## config.mk

```make
export PLATFORM = ihp-sg13g2
export DESIGN_NAME = sap_ctrl_seq
export DESIGN_NICKNAME = d
export VERILOG_FILES = /design/src/rtl/sap_ctrl_seq.sv
export SDC_FILE = /design/constraint.sdc
export NUM_CORES = 1
export LEC_CHECK = 0
export ABC_AREA = 1
export BUFFER_PORTS_ARGS = -buffer_cell sg13g2_buf_2
export CORE_AREA = 18 18 81 84
export DETAILED_ROUTE_END_ITERATION = 12
export DIE_AREA = 0 0 99 102
export GPL_ROUTABILITY_DRIVEN = 0
export SETUP_SLACK_MARGIN = 0.4
export SLEW_MARGIN = 20
export SYNTH_ARGS = -nofsm -noshare
export SYNTH_HDL_FRONTEND = slang
export SYNTH_SLANG_ARGS = --single-unit
```

## constraint.sdc

```tcl
create_clock -name clk -period 1.6 [get_ports clk]
set_input_delay 0.24 -clock clk [delete_from_list [all_inputs] [get_ports clk]]
set_output_delay 0.24 -clock clk [all_outputs]
set_load 0.02 [all_outputs]
```

## src/rtl/sap_ctrl_seq.sv

```systemverilog
// SAP-1 controller-sequencer: six-state ring counter clocked on the falling edge,
// opcode decode and the 12-bit control word that gates the datapath.
module sap_ctrl_seq #(
    parameter int OP_W     = 4,
    parameter bit SKIP_NOP = 1'b0
) (
    input  logic            clk,
    input  logic            clr,
    input  logic [OP_W-1:0] opcode,
    output logic [11:0]     ctrl,
    output logic [5:0]      t_state,
    output logic            halted
);

    localparam logic [11:0] CP = 12'h800;
    localparam logic [11:0] EP = 12'h400;
    localparam logic [11:0] LM = 12'h200;
    localparam logic [11:0] CE = 12'h100;
    localparam logic [11:0] LI = 12'h080;
    localparam logic [11:0] EI = 12'h040;
    localparam logic [11:0] LA = 12'h020;
    localparam logic [11:0] EA = 12'h010;
    localparam logic [11:0] SU = 12'h008;
    localparam logic [11:0] EU = 12'h004;
    localparam logic [11:0] LB = 12'h002;
    localparam logic [11:0] LO = 12'h001;

    localparam logic [OP_W-1:0] OP_LDA = OP_W'(4'b0000);
    localparam logic [OP_W-1:0] OP_ADD = OP_W'(4'b0001);
    localparam logic [OP_W-1:0] OP_SUB = OP_W'(4'b0010);
    localparam logic [OP_W-1:0] OP_OUT = OP_W'(4'b1110);
    localparam logic [OP_W-1:0] OP_HLT = OP_W'(4'b1111);

    typedef enum logic [2:0] {
        S_T1   = 3'd0,
        S_T2   = 3'd1,
        S_T3   = 3'd2,
        S_T4   = 3'd3,
        S_T5   = 3'd4,
        S_T6   = 3'd5,
        S_HALT = 3'd6
    } state_t;

    state_t      state_reg;
    state_t      state_next;
    logic [11:0] ctrl_next;
    logic [11:0] w4, w5, w6;
    logic        is_hlt;

    // Falling-edge update keeps ctrl settled across every rising edge.
    always_ff @(negedge clk or posedge clr) begin
        if (clr) begin
            state_reg <= S_T1;
        end else begin
            state_reg <= state_next;
        end
    end

    // Execute-phase words for the current opcode.
    always_comb begin
        w4     = '0;
        w5     = '0;
        w6     = '0;
        is_hlt = 1'b0;
        case (opcode)
            OP_LDA: begin w4 = EI | LM; w5 = CE | LA; end
            OP_ADD: begin w4 = EI | LM; w5 = CE | LB; w6 = LA | EU; end
            OP_SUB: begin w4 = EI | LM; w5 = CE | LB; w6 = LA | SU | EU; end
            OP_OUT: begin w4 = EA | LO; end
            OP_HLT: begin is_hlt = 1'b1; end
            default: ;
        endcase
    end

    // Early return happens when every remaining word of the instruction is zero.
    always_comb begin
        state_next = state_reg;
        ctrl_next  = '0;
        case (state_reg)
            S_T1: begin
                ctrl_next  = EP | LM;
                state_next = S_T2;
            end
            S_T2: begin
                ctrl_next  = CP;
                state_next = S_T3;
            end
            S_T3: begin
                ctrl_next  = CE | LI;
                if (SKIP_NOP && !is_hlt && ((w4 | w5 | w6) == 12'h000))
                    state_next = S_T1;
                else
                    state_next = S_T4;
            end
            S_T4: begin
                ctrl_next = w4;
                if (is_hlt)
                    state_next = S_HALT;
                else if (SKIP_NOP && ((w5 | w6) == 12'h000))
                    state_next = S_T1;
                else
                    state_next = S_T5;
            end
            S_T5: begin
                ctrl_next = w5;
                if (SKIP_NOP && (w6 == 12'h000))
                    state_next = S_T1;
                else
                    state_next = S_T6;
            end
            S_T6: begin
                ctrl_next  = w6;
                state_next = S_T1;
            end
            S_HALT: begin
                state_next = S_HALT;
            end
            default: begin
                state_next = S_T1;
            end
        endcase
    end

    assign ctrl   = clr ? 12'h000 : ctrl_next;
    assign halted = (state_reg == S_HALT);

    generate
        for (genvar gi = 0; gi < 6; gi++) begin : g_tstate
            assign t_state[gi] = (state_reg == state_t'(3'(gi)));
        end
    endgenerate

endmodule

```

## ihp-sg13g2_excerpts/config.mk

```make
# Some lines of ihp-sg13g2/config.mk
# The design's config.mk overrides what is set with ?=.
export DONT_USE_CELLS += \
sg13g2_lgcp_1 \
sg13g2_sighold \
sg13g2_slgcp_1 \
sg13g2_dfrbp_2
export CORE_MARGIN ?= 17.5
export PLACE_DENSITY ?= 0.65
export MIN_ROUTING_LAYER    ?= Metal2
export MAX_ROUTING_LAYER    ?= Metal5
```

## ihp-sg13g2_excerpts/tech.lef

```lef
# Some lines of ihp-sg13g2/lef/sg13g2_tech.lef
LAYER Metal1
  TYPE ROUTING ;
  DIRECTION HORIZONTAL ;
  PITCH 0.42 ;
  WIDTH 0.16 ;
END Metal1
LAYER Metal2
  TYPE ROUTING ;
  DIRECTION VERTICAL ;
  PITCH 0.48 ;
  WIDTH 0.20 ;
END Metal2
LAYER Metal3
  TYPE ROUTING ;
  DIRECTION HORIZONTAL ;
  PITCH 0.42 ;
  WIDTH 0.20 ;
END Metal3
LAYER Metal4
  TYPE ROUTING ;
  DIRECTION VERTICAL ;
  PITCH 0.48 ;
  WIDTH 0.20 ;
END Metal4
LAYER Metal5
  TYPE ROUTING ;
  DIRECTION HORIZONTAL ;
  PITCH 0.42 ;
  WIDTH 0.20 ;
END Metal5
# Some lines of ihp-sg13g2/lef/sg13g2_stdcell.lef
SITE CoreSite
  CLASS CORE ;
  SIZE 0.48 BY 3.78 ;
END CoreSite
```

## ihp-sg13g2_excerpts/setRC.tcl

```tcl
# Some lines of ihp-sg13g2/setRC.tcl
# kohm/um and pF/um, for estimates until the routed wires are extracted.
set_layer_rc -layer Metal2 -resistance 2.53519E-03 -capacitance 1.69121E-04
set_layer_rc -layer Metal3 -resistance 1.54329E-03 -capacitance 1.82832E-04
set_layer_rc -layer Metal4 -resistance 6.31424E-04 -capacitance 1.66454E-04
set_layer_rc -layer Metal5 -resistance 6.84051E-04 -capacitance 8.57431E-05
set_wire_rc -signal -resistance 2.07259E-03 -capacitance 1.73072E-04
set_wire_rc -clock -resistance 2.48603E-03 -capacitance 1.44812E-04
```

## ihp-sg13g2_excerpts/cells.lib

```liberty
/* Parts of the Liberty data used for synthesis and timing (excerpt, values as in the source).
   Cells: for some kinds of gate, the type with the most instances after synthesis (run 1). The
   tables are samples, cut to their first index points. Other cells, attributes and tables are
   omitted. */
/* ihp-sg13g2/lib/sg13g2_stdcell_typ_1p20V_25C.lib */
library (sg13g2_stdcell_typ_1p20V_25C) {
  delay_model : table_lookup;
  capacitive_load_unit (1,pf);
  leakage_power_unit : "1pW";
  time_unit : "1ns";
  voltage_unit : "1V";
  input_threshold_pct_fall : 50;
  input_threshold_pct_rise : 50;
  nom_temperature : 25;
  nom_voltage : 1.2;
  output_threshold_pct_fall : 50;
  output_threshold_pct_rise : 50;
  slew_lower_threshold_pct_fall : 20;
  slew_lower_threshold_pct_rise : 20;
  slew_upper_threshold_pct_fall : 80;
  slew_upper_threshold_pct_rise : 80;
  operating_conditions (sg13g2_stdcell_typ_1p20V_25C) {
    process : 1;
    temperature : 25;
    voltage : 1.2;
  }
  power_lut_template (POWER_7x7ds1) {
    variable_1 : input_transition_time;
    variable_2 : total_output_net_capacitance;
  }
  power_lut_template (passive_POWER_7x1ds1) {
    variable_1 : input_transition_time;
  }
  cell (sg13g2_dfrbpq_1) {
    area : 48.9888;
    cell_leakage_power : 510.516;
    pin (Q) {
      direction : "output";
      function : "IQ";
    }
    pin (CLK) {
      direction : "input";
      capacitance : 0.00276968;
      internal_power () {
        rise_power (passive_POWER_7x1ds1) {
          index_1 ("0.0186, 0.0966, 0.174");
          values ( \
            "0.0110468, 0.0106605, 0.0106869" \
          );
        }
      }
    }
    pin (D) {
      direction : "input";
      capacitance : 0.00141962;
    }
    pin (RESET_B) {
      direction : "input";
      capacitance : 0.00508666;
    }
    ff (IQ,IQN) {
      clear : "RESET_B'";
      clocked_on : "CLK";
      next_state : "D";
    }
  }
  cell (sg13g2_inv_1) {
    area : 5.4432;
    cell_leakage_power : 63.0032;
    pin (Y) {
      direction : "output";
      function : "!(A)";
    }
    pin (A) {
      direction : "input";
      capacitance : 0.00286745;
    }
  }
  cell (sg13g2_nand2_1) {
    area : 7.2576;
    cell_leakage_power : 81.2456;
    pin (Y) {
      direction : "output";
      function : "!(A*B)";
      internal_power () {
        related_pin : "B";
        rise_power (POWER_7x7ds1) {
          index_1 ("0.0186, 0.0966");
          index_2 ("0.001, 0.0234, 0.039");
          values ( \
            "0.00191815, 0.00206323, 0.00203896", \
            "0.00176814, 0.00192937, 0.00193448" \
          );
        }
      }
    }
    pin (A) {
      direction : "input";
      capacitance : 0.00288593;
    }
    pin (B) {
      direction : "input";
      capacitance : 0.00297812;
    }
  }
  cell (sg13g2_nor2_2) {
    area : 10.8864;
    cell_leakage_power : 165.861;
    pin (Y) {
      direction : "output";
      function : "!(A+B)";
    }
    pin (A) {
      direction : "input";
      capacitance : 0.00580332;
    }
    pin (B) {
      direction : "input";
      capacitance : 0.00560432;
    }
  }
}
```

The excerpt's cells in the synthesized netlist (run 1)
Cells by type: nand2_1 (count 14, total area 101.6 µm²); inv_1 (count 11, total area 59.9 µm²); nor2_2 (count 5, total area 54.4 µm²); dfrbpq_1 (count 3, total area 147.0 µm²); other types (16) (count 22, total area 223.2 µm²); total (count 55, total area 586.1 µm²).

==> flow_summary_export.csv, run 1 <==
group,metric,value,unit
yosys,synth_seq_area_share,0.2508,
global_routing,grt.total_usage,0.03014,
global_routing,grt_pass1_wl,3232,um
placement,dp_hpwl,1633,um
clock_network,h-tree-depth,1,
route,routed_wirelength,2160,um
sta,rsz0062_at_grt,"yes",
critical_path,slowest_stage,"dfrbpq_2",
sta,tightest_slew,0.1680,ns
critical_path,worst_ep_required_time,1.36,ns
sta,maxSlewViolCount,0,
global_routing,gr-total-overflow,0,
critical_path,path_class,"reg2out",
finish,final_cells,114,
critical_path,path_max_fanout,6,
sta,whs,0.3752,ns
job,cap_violations,0,
global_routing,grt_max_degree,8,
finish,antenna_cells,0,
die,ios,25,
clock_network,clk_path_buf_depth,2,
finish,final_core_util,0.3733,
finish,largest_reg_flops,3,
yosys,netlist.area_leader.share,0.2508,
critical_path,cp.buffers_inverters,3,
sta,setup_viol,19,
yosys,syn_area_per_cell,10.66,um^2
clock_network,cts_tree,"done",
die,die-area,10100,um^2
pwr,totalPowerFinal,0.9091,mW
route,wl_metal4,8,um
critical_path,cpPeakStageDelay,0.22,ns
route,postRouteAntennaNets,0,
placement,place_ws,-0.1311,ns
critical_path,cp-end-kind,"primary output",
critical_path,crit_family,"buffers and inverters",
clock_network,ctsHoldBuffers,0,
global_routing,grt_pass1_vias,509,
sta,timing.final.ws_setup,-0.3145,ns
pwr,ir_drop,2306,uV
yosys,ys_ff_latch,3,
clock_network,clk_latency,0.18,ns
yosys,yosysUniqueCellTypes,20,
clock_network,numClockSinks,3,
pwr,p_leak,173.8,nW
critical_path,cp_num_cells,5,
critical_path,cp-start-kind,"flip-flop",
clock_network,numCtsBuffers,3,
critical_path,reg2reg_depth,8,
die,die_w,99,um
yosys,synth_common_cells,"14 x nand2_1, 11 x inv_1, 5 x nor2_2, 4 x nor3_1, 3 x dfrbpq_1",
critical_path,arrival,1.67,ns
yosys,yosysMostFrequentCell,"nand2_1",
yosys,synth_area,586.1,um^2
route,drt_drc_violations_left,0,
route,dr_wl_metal3,883,um
yosys,yosysWarnings,1,
route,wire_per_inst,18.95,um
route,drt_iter0_drc,24,
die,core-area,4010,um^2
yosys,yosys-top-cells-area,"dfrbpq_1 25%, nand2_1 17%, inv_1 10%",
sta,drv_fanout,0,
clock_network,ctsRootBufferMaster,"buf_2",
run_status,outcome,"finished, violations left",
route,metal2Wirelength,1267,um
min_path,hold_depth,2,
sta,hold_viol,0,
min_path,hold_path.class,"reg2reg",
run_status,violations,"negative setup slack",
route,first_pass_iters,4,
yosys,synthCells,55,
route,avgViaCountPerCell,4.333,
sta,slew_headroom,0.9330,
clock_network,clk_pin_slew,0.03,ns
yosys,synth_nets,61,
finish,drive_gt1_frac,0.6491,
global_routing,antenna_found_initial,0,
die,nWellTaps,0,
yosys,yosys.area.top_type,"dfrbpq_1",
yosys,ys.flop_type,"dfrbpq_1",
sta,skew,0.01408,ns
critical_path,crit_chain,"buf_1 -> buf_8 -> nor3_2 -> and2_2 -> buf_2",
die,row_count,17,
finish,layout.nets,121,
finish,area_growth_syn_to_layout,155.4,%
die,die_height,102,um
placement,port_buffers,24,
placement,place_inst,94,
finish,nFillCells,268,
pwr,powerDensity,607.3,nW/um^2
die,start_util,0.1462,
route,vias,494,
## timing repair
action / in CTS / in global routing
endpoints found under the setup margin: 20 / 20
setup buffers: 7 / 7
pin swaps: 13 / 10
resized for setup: 22 / 16
## worst reg2reg max path, stage delays in order (launching register included)
cell and delay (ns):
dfrbpq_2 0.23, buf_1 0.10, nand2_2 0.05, nor2_2 0.08, buf_2 0.10, buf_1 0.07, buf_1 0.06, nand3b_1 0.09
nand2_1 0.05
## cell families after synthesis
group | synth area share
and+or+nand+nor | 0.5170
buffers and inverters | 0.1858
DFF | 0.2508
AOI/OAI and AO/OA | 0.04644
## cell type report
type                    count  area, um^2  share of cell area
multi-input cells          37       408.2              0.2727
clock buffers               3       27.22             0.01818
inverters                  12       96.16             0.06424
repair buffers             55       791.1              0.5285
clock inverters             4       21.77             0.01455
flip-flops and latches      3       152.4              0.1018
## per-layer routing
metal | GRT usage | share of wire | vias to the layer above
Metal4 | 0 | 0.0037 | 0
Metal5 | 0 | 0 | -
Metal3 | 0.04311 | 0.41 | 4
Metal1 | - | - | 285
Metal2 | 0.08134 | 0.59 | 205
## worst paths after layout
path	from	end	slack, ns
min in group asynchronous	clr	state_reg[1]$_DFF_NP0_	1.10
hold reg to reg	state_reg[0]$_DFF_NP0_	state_reg[0]$_DFF_NP0_	0.38
setup reg to reg	state_reg[1]$_DFF_NP0_	state_reg[1]$_DFF_NP0_	0.66
hold / removal	state_reg[0]$_DFF_NP0_	state_reg[0]$_DFF_NP0_	0.38
max in group asynchronous	clr	state_reg[0]$_DFF_NP0_	0.46
setup / recovery	state_reg[1]$_DFF_NP0_	ctrl[11]	-0.31
## layout by cell type, fill, tap and decap left out
| cell type | n |
|---|---|
| buf_2 | 21 |
| buf_1 | 19 |
| buf_8 | 15 |
| nand2_2 | 10 |
| inv_1 | 7 |
| nor2_2 | 6 |
| inv_2 | 5 |
| nor3_2 | 5 |
| nand2_1 | 5 |
| inv_4 | 4 |
| buf_16 | 3 |
| dfrbpq_2 | 3 |
| nand3_1 | 2 |
| a21oi_1 | 2 |
| nand3b_1 | 1 |
| nor2_1 | 1 |
| nor2b_1 | 1 |
| nand2b_1 | 1 |
| nor4_2 | 1 |
| and2_2 | 1 |
| o21ai_1 | 1 |
## per-stage QoR
stage               area, um^2  TNS [ns]
floorplan                665.9   -0.8989
global placement         978.0    -1.157
detailed placement       978.0    -1.422
CTS                       1323    -4.870
global route              1497    -6.393
finish                    1497    -5.081
## power breakdown
| part | internal [mW] | switching [mW] |
|---|---|---|
| logic | 0.363 | 0.268 |
| clock network | 0.0444 | 0.0368 |
| registers | 0.159 | 0.0378 |
Note: power is estimated with default switching activity, not from simulation.
==> inputs of run 2 (changes only) <==
- TNS_END_PERCENT: unset -> 1
==> flow_summary_export.csv, run 2 (same netlist as run 1, synthesis figures left out) <==
group,metric,value,unit
run_status,outcome,"finished, violations left",
run_status,violations,"negative setup slack",
die,start_util,0.1462,
finish,final_core_util,0.2706,
sta,tightest_slew,0.1580,ns
sta,timing.final.ws_setup,-0.3167,ns
finish,final_cells,101,
die,nWellTaps,0,
pwr,ir_drop,4349,uV
finish,multi_input_area,391.9,um^2
die,row_count,17,
route,drt_iter0_drc,33,
sta,maxSlewViolCount,0,
sta,skew,0.003130,ns
critical_path,crit_chain,"buf_2 -> nor2_2 -> nand2_2 -> inv_2 -> nand2_2 -> nor2_2 -> buf_8",
clock_network,numClockSinks,3,
sta,slew_headroom,0.9370,
global_routing,gr-total-overflow,0,
clock_network,clk_pin_slew,0.03,ns
clock_network,numCtsBuffers,3,
clock_network,ctsRootBufferMaster,"buf_2",
pwr,totalPowerFinal,0.6925,mW
finish,layout.cells.most_common_list,"28 x buf_2, 13 x buf_1, 12 x inv_1",
finish,final_area,1085,um^2
critical_path,r2r-start,"state_reg[0]$_DFF_NP0_",
global_routing,grt_pass1_vias,489,
global_routing,grt.total_usage,0.02972,
route,wire_per_inst,20.36,um
clock_network,ctsHoldBuffers,0,
critical_path,cp-start-kind,"flip-flop",
global_routing,grt_pass1_wl,3124,um
pwr,powerDensity,638.3,nW/um^2
sta,setup_viol,19,
critical_path,startpoint,"state_reg[1]$_DFF_NP0_",
clock_network,h-tree-depth,1,
critical_path,arrival,1.68,ns
min_path,worstHoldStart,"state_reg[1]$_DFF_NP0_",
route,routed_wirelength,2056,um
critical_path,cp-end-kind,"primary output",
finish,seq_area,152.4,um^2
placement,port_buffers,24,
die,ios,25,
die,die_height,102,um
finish,nFillCells,292,
finish,layout.nets,108,
route,drt_drc_violations_left,0,
route,avgViaCountPerCell,4.663,
critical_path,path_class,"reg2out",
clock_network,cts_tree,"done",
sta,rsz0062_at_grt,"yes",
die,die-area,10100,um^2
placement,place_inst,92,
critical_path,worst_ep_required_time,1.36,ns
global_routing,antenna_found_initial,0,
finish,antenna_cells,0,
finish,largest_reg_flops,3,
clock_network,clk_path_buf_depth,2,
route,first_pass_iters,4,
sta,hold_viol,0,
die,core-area,4010,um^2
sta,whs,0.4422,ns
job,cap_violations,0,
min_path,hold_path.class,"reg2reg",
route,postRouteAntennaNets,0,
critical_path,path_max_fanout,6,
clock_network,clk_latency,0.18,ns
global_routing,grt_max_degree,9,
finish,drive_gt1_frac,0.5743,
finish,layout_commonest_cell,"buf_2",
placement,place_area,892.7,um^2
die,die_w,99,um
finish,area_growth_syn_to_layout,85.14,%
critical_path,slowest_stage,"dfrbpq_2",
critical_path,cpPeakStageDelay,0.21,ns
route,vias,471,
pwr,p_leak,188.0,nW
sta,drv_fanout,0,
-- run 2: final timing paths --
path	to	slack, ns	cells after the start
worst max-delay path	ctrl[1]	-0.32	7
worst min-delay path	state_reg[0]$_DFF_NP0_	0.44	2
worst max register to register	state_reg[1]$_DFF_NP0_	0.85	6
worst min register to register	state_reg[0]$_DFF_NP0_	0.44	2
max in group asynchronous	state_reg[0]$_DFF_NP0_	0.47	2
min in group asynchronous	state_reg[2]$_DFF_NP0_	1.10	2
-- run 2: through the flow --
stage / setup TNS [ns] / setup WS, ns
final: -4.755 / -0.3167
after global routing: -5.966 / -0.3908
after CTS: -4.983 / -0.3044
after detailed placement: -1.633 / -0.1534
after global placement: -1.228 / -0.1100
after floorplan: -1.592 / -0.2280
-- run 2: area by class of cell --
cell class	instances	share of cell area
repair buffers	42	0.3829
inverters	12	0.07023
clock inverters	4	0.02007
flip-flops and latches	3	0.1405
clock buffers	3	0.02508
multi-input cells	37	0.3612
-- run 2: where the power goes --
part	internal, mW	switching [mW]
clock network	0.0444	0.0384
logic	0.187	0.221
registers	0.159	0.0432
-- run 2: critical path: cells and delay by family (launching register included) --
kind          cells  cell delay (ns)
simple gates      4             0.27
buf+inv           3             0.23
flops             1             0.21
-- run 2: routing by layer --
layer / wire length [um] / part of all wire / track usage
Metal2: 1109 / 0.54 / 0.07146
Metal3: 901 / 0.44 / 0.04942
Metal4: 44 / 0.021 / 0
Metal5: 0 / 0 / 0
-- run 2: what timing repair did --
action / CTS / global route
setup buffers: 3 / 0
resized for setup: 10 / 15
endpoints found under the setup margin: 20 / 20
cloned: 0 / 0
pin swaps: 3 / 4
==> inputs of run 3 (changes only) <==
- CAP_MARGIN: unset -> 20
- clock period: 1.6 -> 1.8 ns (I/O delays scaled with it)
==> flow_summary_export.csv, run 3 (same netlist as run 1, synthesis figures left out) <==
group,metric,value,unit
route,vias,423,
global_routing,antenna_found_initial,0,
placement,port_buffers,24,
sta,maxSlewViolCount,0,
pwr,ir_drop,3627,uV
finish,layout.nets,106,
finish,final_core_util,0.2615,
route,drt_iter0_drc,18,
sta,setup_viol,19,
global_routing,grt.total_usage,0.02722,
route,first_pass_iters,3,
critical_path,regToRegSetupSlack,1.04,ns
pwr,p_leak,188.9,nW
sta,drv_fanout,0,
finish,antenna_cells,0,
global_routing,grt_max_degree,9,
die,core-area,4010,um^2
pwr,totalPowerFinal,0.6026,mW
die,row_count,17,
route,drt_drc_violations_left,0,
min_path,hold_path.class,"reg2reg",
sta,tightest_slew,0.1623,ns
job,cap_violations,0,
sta,skew,0.01740,ns
route,postRouteAntennaNets,0,
run_status,outcome,"finished, violations left",
finish,area_growth_syn_to_layout,78.95,%
placement,dp_hpwl,1539,um
critical_path,path_max_fanout,6,
run_status,violations,"negative setup slack",
critical_path,arrival,1.74,ns
clock_network,cts_tree,"done",
clock_network,numCtsBuffers,3,
finish,largest_reg_flops,3,
die,die-area,10100,um^2
clock_network,clk_latency,0.19,ns
critical_path,cp-start-kind,"flip-flop",
global_routing,grt_pass1_wl,2836,um
global_routing,grt_pass1_vias,464,
finish,layout_commonest_cell,"buf_2",
route,wire_per_inst,18.64,um
critical_path,cp-end-kind,"primary output",
clock_network,numClockSinks,3,
finish,layout.cells.most_common_list,"26 x buf_2, 13 x buf_1, 11 x nand2_1",
die,ios,25,
clock_network,ctsRootBufferMaster,"buf_2",
route,avgViaCountPerCell,4.273,
die,die_w,99,um
finish,drive_gt1_frac,0.5354,
die,nWellTaps,0,
pwr,powerDensity,574.6,nW/um^2
clock_network,h-tree-depth,1,
route,routed_wirelength,1845,um
sta,timing.final.ws_setup,-0.2115,ns
sta,hold_viol,0,
clock_network,clk_pin_slew,0.03,ns
sta,whs,0.4067,ns
clock_network,clk_path_buf_depth,2,
die,start_util,0.1462,
critical_path,path_class,"reg2out",
sta,slew_headroom,0.9353,
sta,rsz0062_at_grt,"yes",
global_routing,gr-total-overflow,0,
critical_path,worst_ep_required_time,1.53,ns
die,die_height,102,um
run 3: area by class of cell:
| cell class | count | area [um^2] |
|---|---|---|
| clock inverter | 4 | 21.77 |
| multi-input combinational | 37 | 370.1 |
| inverter | 12 | 79.83 |
| timing repair buffer | 40 | 397.4 |
| sequential | 3 | 152.4 |
| clock buffer | 3 | 27.22 |
| fill | 299 | 2961 |
run 3: timing repair:
item,CTS,global route
endpoints found under the setup margin,20,20
pin swaps,3,3
gates resized for setup,11,9
setup buffers,1,1
hold buffers,0,0
run 3: metal layers:
metal   GRT usage  vias up  routed length [um]
Metal1          -      255                   -
Metal2    0.06676      166                1033
Metal3    0.04422        2                 809
Metal4          0        0                   2
Metal5          0        -                   0
run 3: final timing paths:
kind | start | to | cells after the start
max reg2reg | state_reg[0]$_DFF_NP0_ | state_reg[1]$_DFF_NP0_ | 6
min reg2reg | state_reg[2]$_DFF_NP0_ | state_reg[0]$_DFF_NP0_ | 2
max | state_reg[1]$_DFF_NP0_ | ctrl[5] | 6
max in group asynchronous | clr | state_reg[2]$_DFF_NP0_ | 2
min in group asynchronous | clr | state_reg[0]$_DFF_NP0_ | 2
min | state_reg[2]$_DFF_NP0_ | state_reg[0]$_DFF_NP0_ | 2
run 3: metrics by stage:
stage | setup TNS (ns) | cells | setup WS, ns | instance area (um^2)
final | -3.246 | 99 | -0.2115 | 1049
after global routing | -4.687 | 99 | -0.2886 | 1049
after CTS | -3.406 | 98 | -0.2318 | 1003
after detailed placement | -0.5034 | 91 | -0.07637 | 885.4
after global placement | -0.2476 | 91 | -0.04037 | 885.4
after floorplan | -0.8236 | 55 | -0.1580 | 596.9
run 3: worst max-delay path, cell delays in order (launching register included):
cell and delay, ns:
dfrbpq_2 0.21, inv_2 0.04, nand3_1 0.14, nor2_2 0.08, nand2_2 0.07, nand2_2 0.04, buf_8 0.07
run 3: where the power goes:
group | internal [mW] | switching (mW)
Clock | 0.0395 | 0.0349
Sequential | 0.141 | 0.0364
Combinational | 0.168 | 0.183
Total | 0.348 | 0.254
